[config.mk]
export PLATFORM = ihp-sg13g2
export DESIGN_NAME = stream_source
export DESIGN_NICKNAME = d
export VERILOG_FILES = /design/src/rtl/stream_source.sv
export SDC_FILE = /design/constraint.sdc
export NUM_CORES = 1
export LEC_CHECK = 0
export BUFFER_PORTS_ARGS = -buffer_cell sg13g2_buf_2
export CAP_MARGIN = 30
export CELL_PAD_IN_SITES_DETAIL_PLACEMENT = 1
export CELL_PAD_IN_SITES_GLOBAL_PLACEMENT = 2
export CORE_ASPECT_RATIO = 1.25
export CORE_UTILIZATION = 36
export CTS_BUF_LIST = sg13g2_buf_4
export DETAILED_ROUTE_END_ITERATION = 12
export GPL_ROUTABILITY_DRIVEN = 0
export GPL_TIMING_DRIVEN = 0
export PLACE_DENSITY = 0.83
export REMOVE_ABC_BUFFERS = 1
export SLEW_MARGIN = 20
export SYNTH_ARGS = -nofsm -noshare
export SYNTH_HDL_FRONTEND = slang
export SYNTH_SLANG_ARGS = --single-unit
export TNS_END_PERCENT = 50
[constraint.sdc]
create_clock -name clk_i -period 2.4 [get_ports clk_i]
set_clock_uncertainty 0.15 [all_clocks]
set_input_delay 0.12 -clock clk_i [delete_from_list [all_inputs] [get_ports clk_i]]
set_output_delay 0.12 -clock clk_i [all_outputs]
set_load 0.01 [all_outputs]
[src/rtl/stream_source.sv]
// Valid/ready burst transmitter: emits burst_len beats with optional inter-beat gaps.
// Define STREAM_SOURCE_LFSR_EN for an xorshift32 data sequence instead of counting data.
`timescale 1ns/1ps

module stream_source #(
  parameter int WIDTH = 32,
  parameter int LEN_W = 16,
  parameter int GAP_W = 8
) (
  input  logic             clk_i,
  input  logic             clear_i,
  input  logic             start_i,
  input  logic [LEN_W-1:0] burst_len_i,
  input  logic [GAP_W-1:0] gap_i,
  input  logic [WIDTH-1:0] first_i,
  output logic             busy_o,
  output logic             done_o,
  output logic [LEN_W-1:0] sent_count_o,
  output logic             output_valid_o,
  input  logic             output_ready_i,
  output logic [WIDTH-1:0] output_data_o
);

  typedef enum logic [1:0] {
    ST_IDLE = 2'd0,
    ST_SEND = 2'd1,
    ST_GAP  = 2'd2
  } state_e;

  state_e state_q, state_d;

  logic [LEN_W-1:0] len_q, len_d;
  logic [GAP_W-1:0] gap_q, gap_d;
  logic [GAP_W-1:0] gap_cnt_q, gap_cnt_d;
  logic [LEN_W-1:0] count_q, count_d;
  logic             valid_q, valid_d;
  logic [WIDTH-1:0] data_q, data_d;
  logic             done_q, done_d;

  logic             accept;
  logic [LEN_W-1:0] count_inc;
  logic             last_beat;
  logic             load_en;
  logic             adv_en;
  logic [WIDTH-1:0] first_beat;
  logic [WIDTH-1:0] next_beat;

  assign accept    = valid_q && output_ready_i;
  assign count_inc = count_q + LEN_W'(1);
  assign last_beat = (count_inc == len_q);
  assign load_en   = (state_q == ST_IDLE) && start_i && (burst_len_i != '0);
  assign adv_en    = (state_q == ST_SEND) && accept;

`ifdef STREAM_SOURCE_LFSR_EN
  logic [31:0] lfsr_q, lfsr_d;
  logic [31:0] seed;
  logic [31:0] lfsr_step;

  function automatic logic [31:0] xorshift32(input logic [31:0] s);
    logic [31:0] t;
    t = s ^ (s << 13);
    t = t ^ (t >> 17);
    t = t ^ (t << 5);
    return t;
  endfunction

  // An all-zero state is a fixed point of xorshift, so a zero seed is replaced.
  assign seed       = (first_i == '0) ? 32'h1 : 32'(first_i);
  assign lfsr_step  = xorshift32(lfsr_q);
  assign first_beat = seed[WIDTH-1:0];
  assign next_beat  = lfsr_step[WIDTH-1:0];

  always_comb begin
    lfsr_d = lfsr_q;
    if (load_en) begin
      lfsr_d = seed;
    end else if (adv_en) begin
      lfsr_d = lfsr_step;
    end
  end

  always_ff @(posedge clk_i) begin
    if (clear_i) begin
      lfsr_q <= 32'h1;
    end else begin
      lfsr_q <= lfsr_d;
    end
  end
`else
  assign first_beat = first_i;
  assign next_beat  = data_q + WIDTH'(1);
`endif

  // State register
  always_ff @(posedge clk_i) begin
    if (clear_i) begin
      state_q <= ST_IDLE;
    end else begin
      state_q <= state_d;
    end
  end

  // Next-state logic
  always_comb begin
    state_d = state_q;
    case (state_q)
      ST_IDLE: begin
        if (load_en) begin
          state_d = ST_SEND;
        end
      end
      ST_SEND: begin
        if (accept) begin
          if (last_beat) begin
            state_d = ST_IDLE;
          end else if (gap_q != '0) begin
            state_d = ST_GAP;
          end
        end
      end
      ST_GAP: begin
        if (gap_cnt_q <= GAP_W'(1)) begin
          state_d = ST_SEND;
        end
      end
      default: state_d = ST_IDLE;
    endcase
  end

  // Output logic: next values of the registered outputs plus the busy decode
  always_comb begin
    len_d     = len_q;
    gap_d     = gap_q;
    gap_cnt_d = gap_cnt_q;
    count_d   = count_q;
    valid_d   = valid_q;
    data_d    = data_q;
    done_d    = 1'b0;
    busy_o    = (state_q != ST_IDLE);
    case (state_q)
      ST_IDLE: begin
        if (start_i) begin
          count_d = '0;
          if (burst_len_i == '0) begin
            done_d = 1'b1;
          end else begin
            len_d   = burst_len_i;
            gap_d   = gap_i;
            valid_d = 1'b1;
            data_d  = first_beat;
          end
        end
      end
      ST_SEND: begin
        if (accept) begin
          count_d = count_inc;
          data_d  = next_beat;
          if (last_beat) begin
            valid_d = 1'b0;
            done_d  = 1'b1;
          end else if (gap_q != '0) begin
            valid_d   = 1'b0;
            gap_cnt_d = gap_q;
          end
        end
      end
      ST_GAP: begin
        // Valid rises on the edge that ends the last gap cycle.
        if (gap_cnt_q <= GAP_W'(1)) begin
          valid_d = 1'b1;
        end else begin
          gap_cnt_d = gap_cnt_q - GAP_W'(1);
        end
      end
      default: begin
        valid_d = 1'b0;
      end
    endcase
  end

  always_ff @(posedge clk_i) begin
    if (clear_i) begin
      len_q     <= '0;
      gap_q     <= '0;
      gap_cnt_q <= '0;
      count_q   <= '0;
      valid_q   <= 1'b0;
      data_q    <= '0;
      done_q    <= 1'b0;
    end else begin
      len_q     <= len_d;
      gap_q     <= gap_d;
      gap_cnt_q <= gap_cnt_d;
      count_q   <= count_d;
      valid_q   <= valid_d;
      data_q    <= data_d;
      done_q    <= done_d;
    end
  end

  assign done_o         = done_q;
  assign sent_count_o   = count_q;
  assign output_valid_o = valid_q;
  assign output_data_o  = data_q;

endmodule

==> impl_metrics.toml, run 1 <==
[cts]
clk_pin_slew_ns = 0.05
clk_latency_ns = 0.30
htreeDepth = 4
cts_tree = "done"
cts-root-buf = "buf_4"
cts_sinks = 83
cts_buffers = 17
clockBufferDepth = 2

[cells_and_area]
stdcell_count = 976
num_antenna_cells = 0
n_fill_cell = 1930
layout.nets = 1025
drive_above_1_share_pct = 14.5
area_growth_pct = 28.5
final_area_um2 = 12500

[synth]
synth_compound_area_share_pct = 19.0
synth_ff_type = "dfrbpq_1"
yosys.area.top_type_share_pct = 41.8
synth_top_area_cell = "dfrbpq_1"
syn_area_per_cell_um2 = 14.2
synth_xor_area_share_pct = 1.94
synth_warnings = 1
synthMuxAreaShare_pct = 1.86
synth_comb_area_leader = "simple AND/OR/NAND/NOR gates"
synth_cell_types = 35
synth_area_leaders = "dfrbpq_1 42%, a21oi_1 6.6%, nand2_1 6.4%"
yosys.area_share.simple_pct = 27.3
synth.most_common_cell = "nand2_1"
synth_common_cells = "86 x nand2_1, 83 x dfrbpq_1, 71 x a21oi_1"
synth_cells = 687
ys_seq_elements = 83
netlist_area_um2 = 9740
synth_seq_area_share_pct = 41.8

[timing]
final_max_slew_viol_count = 0
final-setup-viol-count = 0
max_slew_margin_pct = 86.3
min_period_ns = 2.23
max_clock_freq_ghz = 0.448
tightestPinTransition_ns = 0.343
hold_viol = 0
rsz0062_at_grt = "false"
fin_crit_sh_pct = 93.1
drv_fanout = 1

[global_route]
grt_max_degree = 17
grt_antenna_before_repair = 0
use_metal3_pct = 13.6
grt_usage_pct = 8.77
use_metal2_pct = 22.5
grt_pass1_vias = 5880
grt_first_pass_wirelength_um = 40500
busiest_layer = "Metal2"
grt_overflow = 0
globalRoutemetal4Util_pct = 0.0338

[drt]
vias = 5585
wl_per_cell_um = 26.6
dr.pass1.iters = 4
wl_um = 26000
via_per_inst = 5.72
ant_nets = 0
dr.first_iter.drc_count = 240
drc_errors = 0

[status]
status = "finished, violations left"
violations = "max-fanout violations"

[setup_path]
worstSetupPathType = "flip-flop to flip-flop"
end_kind = "flip-flop"
critical_path.startpoint_type = "flip-flop"
crit_required_ns = 2.42
critPathMaxFanout = 8
arrival_ns = 2.26

[power]
max-vdd-ir-drop_mv = 3.74
p_total_mw = 3.55
leakage_nw = 843
power_density_nw_per_um2 = 284

[floorplan]
die_y_um = 219
num_rows = 48
initial_utilization_pct = 36.7
num_io_pins = 111
core_um2 = 26600
tapCellCount = 0
dieArea_um2 = 39900
die_x_um = 182

[run]
max_cap_violations = 0

[placed_design]
postPlaceCellArea_um2 = 11200
place_hpwl_um = 20200
io_buffers = 110
place_inst = 885

[worst_hold_path]
hp-class = "primary input to flip-flop"
[cells in the final DEF, fill, tap and decap left out, types with 7 or more instances in the layout]
cell type	n
a21oi_1	71
a221oi_1	15
a22oi_1	27
and2_1	20
and3_1	9
buf_1	70
buf_2	114
buf_4	17
dfrbpq_1	83
dlygate4sd3_1	56
inv_1	42
mux2_1	10
nand2_1	86
nand2b_1	19
nand3_1	13
nand3b_1	7
nand4_1	16
nor2_1	66
nor2b_1	14
nor3_1	16
nor4_1	14
o21ai_1	65
tiehi	83
xnor2_1	12
[per-stage QoR]
step	utilization, %	setup slack (ns)	TNS (ns)	hold slack (ns)
after floorplan	-	-0.0123	-0.0123	0.0199
after global placement	40.3	-1.04	-28.17	0.140
after CTS	46.9	0.0369	0	0.0425
final	47.1	0.167	0	0.0649
after global routing	47.1	0.00293	0	0.0361
after detailed placement	42.2	-0.266	-1.45	0.148
[report_power, final]
| group | internal, mW | switching [mW] |
|---|---|---|
| logic | 0.329 | 0.464 |
| registers | 2.04 | 0.0914 |
| clock network | 0.275 | 0.354 |
[state kept, by name, indices dropped and copies added (netlist names)]
name / count
done_o: 1
sent_count_o: 16
output_data_o: 32
gap_q: 8
gap_cnt_q: 8
len_q: 16
state_q: 2
[path summary, 6_finish.rpt]
path,startpoint,cells past startpoint,slack [ns],end
worst min register to register,len_q[2]$_SDFFE_PP0P_,2,0.16,len_q[2]$_SDFFE_PP0P_
worst min-delay path,first_i[30],4,0.06,output_data_o[30]$_SDFFE_PP0P_
worst max register to register,sent_count_o[0]$_SDFFE_PP0P_,12,0.17,gap_cnt_q[7]$_SDFFE_PP0P_
worst max-delay path,sent_count_o[0]$_SDFFE_PP0P_,12,0.17,gap_cnt_q[7]$_SDFFE_PP0P_
[repair_timing]
| action | CTS | global route |
|---|---|---|
| pin swaps | 2 | 4 |
| setup endpoints to repair | 9 | 9 |
| setup buffers | 2 | 3 |
| gates resized for setup | 2 | 4 |
| hold buffers | 56 | 0 |
| endpoints found under the hold margin | 57 | 0 |
[layer usage]
metal | up-vias | wire length, um
Metal1 | 2942 | -
Metal2 | 2573 | 14100
Metal3 | 70 | 11500
Metal4 | 0 | 419
Metal5 | - | 0
[critical path, cell delays in order (launching register included)]
cell and delay [ns]:
dfrbpq_1 0.23, buf_1 0.18, nand4_1 0.15, buf_2 0.12, nor3_2 0.17, mux2_1 0.20
a221oi_1 0.16, buf_2 0.14, nor3_2 0.06, a21oi_2 0.13, buf_2 0.17, mux2_1 0.19
nor2b_1 0.07
[cell type report]
class / count / area [um^2] / area share [%]
Inverter: 29 / 158 / 1.26
Sequential cell: 83 / 4070 / 32.5
Clock inverter: 13 / 70.8 / 0.566
Clock buffer: 17 / 247 / 1.97
Timing Repair Buffer: 240 / 2460 / 19.6
Multi-Input combinational cell: 511 / 4910 / 39.2
Tie cell: 83 / 602 / 4.82
[logic make-up after synthesis]
logic type | Yosys count
other | 1
AND/OR/NAND/NOR | 302
XOR/XNOR | 13
AO/OA/AOI/OAI | 186
buffers and inverters | 92
multiplexers | 10
flip-flops | 83
No activity file was read; power rests on OpenSTA's default activity.
==> run 2, diff against run 1 <==
CORE_UTILIZATION = 33   (was 36)
GPL_ROUTABILITY_DRIVEN = not set   (was 0)
PLACE_DENSITY = 0.8   (was 0.83)
clock period = 2 ns   (was 2.4 ns; I/O delays follow)
==> run 2 against run 1 <==
- the flow still finishes with violations (max-fanout violations)
- sequential share of layout area down 1.1 points
- cell count up 3.4%
- first-iteration DRC count up 30%
- register-to-register slack worse by 0.099 ns
- critical endpoint is now done_o$_SDFF_PP0_
- largest cell class unchanged
==> impl_metrics.toml, run 2 (synthesis results as in run 1) <==
[status]
status = "finished, violations left"
violations = "max-fanout violations"

[setup_path]
cp_slowest_stage_delay_ns = 0.21
critPathMaxFanout = 8
crit_required_ns = 2.02
arrival_ns = 1.95
cpMostUsedCell = "buf_2"
end_kind = "flip-flop"
cp_cell_sequence = "buf_8, and4_2, buf_2, nand4_1, buf_4, xnor2_1, nor2_1, nor4_2, buf_2, and2_2, a21oi_2, nor3_2"
critical_path.startpoint_type = "flip-flop"
worstSetupPathType = "flip-flop to flip-flop"
cp_slowest_cell = "dfrbpq_2"

[cts]
htreeDepth = 4
clockBufferDepth = 2
clk_latency_ns = 0.31
cts_tree = "done"
cts_sinks = 83
cts-root-buf = "buf_4"
clk_pin_slew_ns = 0.05
cts_buffers = 17

[power]
max-vdd-ir-drop_mv = 7.66
p_total_mw = 4.30
power_density_nw_per_um2 = 332
leakage_nw = 962

[drt]
vias = 5752
metal2_length_um = 15000
wl_metal3_um = 11700
ant_nets = 0
dr.first_iter.drc_count = 313
wl_metal4_um = 485
dr.pass1.iters = 4
drc_errors = 0
wl_per_cell_um = 26.9
wl_um = 27200
via_per_inst = 5.70

[placed_design]
postPlaceCellArea_um2 = 11200
pre_cts_slack_ns = -0.693
place_hpwl_um = 20600
place_inst = 887
gp_congestion = 0.540
io_buffers = 110

[cells_and_area]
multi_input_area_um2 = 4970
stdcell_count = 1009
layout.cells.most_common = "buf_2"
largest_reg_flops = 32
regArea_um2 = 4080
layout.nets = 1058
post-route-util_pct = 44.8
final_area_um2 = 13000
area_growth_pct = 33.2
n_fill_cell = 2151
drive_above_1_share_pct = 17.4
final_cell_mix = "118 x buf_2, 86 x buf_1, 85 x nand2_1"
num_antenna_cells = 0

[global_route]
grt_usage_pct = 8.41
grt_antenna_before_repair = 0
grt_pass1_vias = 6062
grt_first_pass_wirelength_um = 41500
grt_max_degree = 17
grt_overflow = 0

[timing]
drv_fanout = 1
max_clock_freq_ghz = 0.517
fin_crit_sh_pct = 96.6
min_period_ns = 1.93
tightestPinTransition_ns = 0.284
setup_ws_ns = 0.0676
max_slew_margin_pct = 88.7
final-setup-viol-count = 0
hold_viol = 0
final_max_slew_viol_count = 0
fin_hold_ws_ns = 0.0500
final.setup.tns_ns = 0

[floorplan]
die_x_um = 189
initial_utilization_pct = 33.6
dieArea_um2 = 42800
num_io_pins = 111
tapCellCount = 0
die_y_um = 227
core_um2 = 28900
num_rows = 50

[worst_hold_path]
hp-class = "primary input to flip-flop"

[run]
max_cap_violations = 0
-- run 2: cell types whose count changed in the layout (fill, tap and decap cells not counted), moves of 3 or more --
cell,delta
nor4_1,-3
buf_1,+16
dfrbpq_1,-6
buf_8,+5
buf_2,+4
and4_1,-3
buf_4,+6
nor4_2,+3
and4_2,+3
dfrbpq_2,+6
-- run 2: cell type report --
cell class              count  area share [%]
clock buffers              17            1.90
clock inverters            13           0.546
inverters                  29            1.22
multi-input cells         511            38.3
flip-flops and latches     83            31.4
tie cells                  83            4.64
repair buffers            273            21.9
-- run 2: critical path, delay by kind of cell (launching register included) --
| family | cells | cell delay [ns] |
|---|---|---|
| xor gates and xnor gates | 1 | 0.07 |
| AOI/OAI and AO/OA | 1 | 0.06 |
| and+or+nand+nor | 6 | 0.84 |
| DFF | 1 | 0.21 |
| buffers and inverters | 4 | 0.45 |
-- run 2: repair_timing --
action	in CTS	in global routing
hold buffers	58	0
resized for setup	24	26
pin swaps	11	16
setup buffers	18	18
endpoints found under the setup margin	24	25
endpoints found under the hold margin	60	0
-- run 2: metal layers --
layer	part of all wire (%)	global-route usage [%]	vias to the layer above
Metal1	-	-	3007
Metal2	55	22.0	2666
Metal3	43	12.7	79
Metal4	1.8	0	0
Metal5	0	0	-
-- run 2: final timing paths --
kind	from	to	slack (ns)	cells past startpoint
worst max-delay path	sent_count_o[0]$_SDFFE_PP0P_	done_o$_SDFF_PP0_	0.07	12
worst min-delay path	start_i	done_o$_SDFF_PP0_	0.05	6
worst max register to register	sent_count_o[0]$_SDFFE_PP0P_	done_o$_SDFF_PP0_	0.07	12
worst min register to register	len_q[6]$_SDFFE_PP0P_	len_q[6]$_SDFFE_PP0P_	0.16	2
-- run 2: report_power, final --
group	total, mW	internal (mW)	switching [mW]
logic	0.992	0.420	0.571
registers	2.55	2.44	0.109
clock network	0.759	0.330	0.429
==> run 3, diff against run 2 <==
CORE_UTILIZATION = 39   (was 33)
PLACE_DENSITY = not set   (was 0.8)
PLACE_DENSITY_LB_ADDON = 0.3   (was not set)
clock period = 2.5 ns   (was 2 ns; I/O delays follow)
==> run 3 against run 2 <==
- the run still ends with max-fanout violations unresolved
- fmax fell by 17%
- sequential share of layout area rose by 1.1 points
- clock power fell by 21%
- final area fell by 3.6%
- critical path type unchanged
- largest power group unchanged
==> impl_metrics.toml, run 3 (synthesis results as in run 1) <==
[status]
status = "finished, violations left"
violations = "max-fanout violations"

[setup_path]
critPathMaxFanout = 8
arrival_ns = 2.36
cp_cell_sequence = "buf_1, nand4_1, buf_4, nor3_2, mux2_1, a221oi_1, nor3_1, a21oi_2, buf_1, mux2_1, nor2b_1"
cp_slowest_cell = "a221oi_1"
reg2reg_to = "gap_cnt_q[7]$_SDFFE_PP0P_"
crit_required_ns = 2.53
reg2reg_slack_ns = 0.17
timing.rr.start = "sent_count_o[0]$_SDFFE_PP0P_"
cp_slowest_stage_delay_ns = 0.24
end_kind = "flip-flop"
crit_path_end = "gap_cnt_q[7]$_SDFFE_PP0P_"
cp_num_buf_inv = 3
crit_family = "simple AND/OR/NAND/NOR gates"
rr_worst_depth = 11
worstSetupPathType = "flip-flop to flip-flop"
cp-startpoint = "sent_count_o[0]$_SDFFE_PP0P_"
critical_path.startpoint_type = "flip-flop"
worst-path-stages = 11

[timing]
final_max_slew_viol_count = 0
setup_ws_ns = 0.169
max_slew_margin_pct = 85.4
max_clock_freq_ghz = 0.429
rsz0062_at_grt = "false"
drv_fanout = 1
hold_viol = 0
final-setup-viol-count = 0
fin_crit_sh_pct = 93.3
min_period_ns = 2.33
tightestPinTransition_ns = 0.366

[power]
power_density_nw_per_um2 = 272
leakage_nw = 711
max-vdd-ir-drop_mv = 3.21
p_total_mw = 3.39

[cells_and_area]
drive_above_1_share_pct = 14.2
largest_reg_flops = 32
num_antenna_cells = 0
final_cell_mix = "112 x buf_2, 86 x nand2_1, 83 x dfrbpq_1, 83 x tiehi"
post-route-util_pct = 51.1
area_growth_pct = 28.4
layout.nets = 1025
layout.cells.most_common = "buf_2"

[drt]
wl_metal3_um = 10500
dr.pass1.iters = 4
dr.first_iter.drc_count = 197
metal2_length_um = 14200
wl_per_cell_um = 25.7
wl_metal4_um = 389
via_per_inst = 5.75
drc_errors = 0
vias = 5616
wl_um = 25100
highest_layer = "Metal4"
ant_nets = 0

[run]
max_cap_violations = 0

[cts]
cts_sinks = 83
cts_tree = "done"
cts-root-buf = "buf_4"
clk_latency_ns = 0.30
htreeDepth = 4
clockBufferDepth = 2
cts_buffers = 17
clk_pin_slew_ns = 0.05

[global_route]
grt_first_pass_wirelength_um = 39600
grt_antenna_before_repair = 0
grt_max_degree = 17
grt_usage_pct = 9.14
grt_pass1_vias = 5890
grt_overflow = 0

[floorplan]
initial_utilization_pct = 39.8
core_um2 = 24500
dieArea_um2 = 37300
num_rows = 46
die_x_um = 176
num_io_pins = 111
die_y_um = 212
tapCellCount = 0

[worst_hold_path]
hp-class = "primary input to flip-flop"

[placed_design]
io_buffers = 110
place_hpwl_um = 19200
pre_cts_slack_ns = -0.157
gp_congestion = 0.503
[run 3: metrics by stage]
stage          TNS [ns]  hold slack [ns]  std cells  cell area (um^2)
4_1_cts               0          0.00122        974             12500
3_3_place_gp     -17.89            0.140        816             10700
6_report              0           0.0193        976             12500
5_1_grt               0          0.00631        976             12500
3_5_place_dp     -0.662            0.142        886             11200
2_1_floorplan         0           0.0249        706              9710
[run 3: worst min-delay path by stage]
stage                      startpoint                            end  cells after the start
2_1_floorplan                 clear_i      gap_cnt_q[3]$_SDFFE_PP0P_                      1
3_3_place_gp   len_q[10]$_SDFFE_PP0P_         len_q[10]$_SDFFE_PP0P_                      2
3_5_place_dp   len_q[10]$_SDFFE_PP0P_         len_q[10]$_SDFFE_PP0P_                      2
4_1_cts                    first_i[3]  output_data_o[3]$_SDFFE_PP0P_                      5
5_1_grt                       start_i              done_o$_SDFF_PP0_                      6
6_report                   first_i[3]  output_data_o[3]$_SDFFE_PP0P_                      5
[run 3: worst register-to-register path, stage delays in order, from the launching register on]
cell,delay [ns]
dfrbpq_1,0.22
buf_1,0.18
nand4_1,0.15
buf_4,0.11
nor3_2,0.18
mux2_1,0.21
a221oi_1,0.24
nor3_1,0.16
a21oi_2,0.14
buf_1,0.21
mux2_1,0.20
nor2b_1,0.07
[run 3: power by group]
part | switching [mW] | internal (mW)
clock network | 0.334 | 0.264
logic | 0.443 | 0.314
registers | 0.0835 | 1.95
[run 3: cell type report]
type,instances,area (um^2)
Tie cell,83,602
Clock buffer,17,247
Inverter,29,158
Multi-Input combinational cell,511,4900
Sequential cell,83,4070
Clock inverter,13,70.8
Fill cell,1786,12000
Timing Repair Buffer,240,2460
[run 3: what timing repair did]
action | CTS | global route
endpoints found under the setup margin | 8 | 8
resized for setup | 0 | 4
pin swaps | 1 | 1
hold endpoints to repair | 55 | 0
setup buffers | 2 | 2
hold buffers | 56 | 0
[run 3: metal layers]
| layer | up-vias | global-route usage [%] |
|---|---|---|
| Metal1 | 2938 | - |
| Metal4 | 0 | 0.0720 |
| Metal3 | 75 | 13.1 |
| Metal5 | - | 0 |
| Metal2 | 2603 | 24.7 |
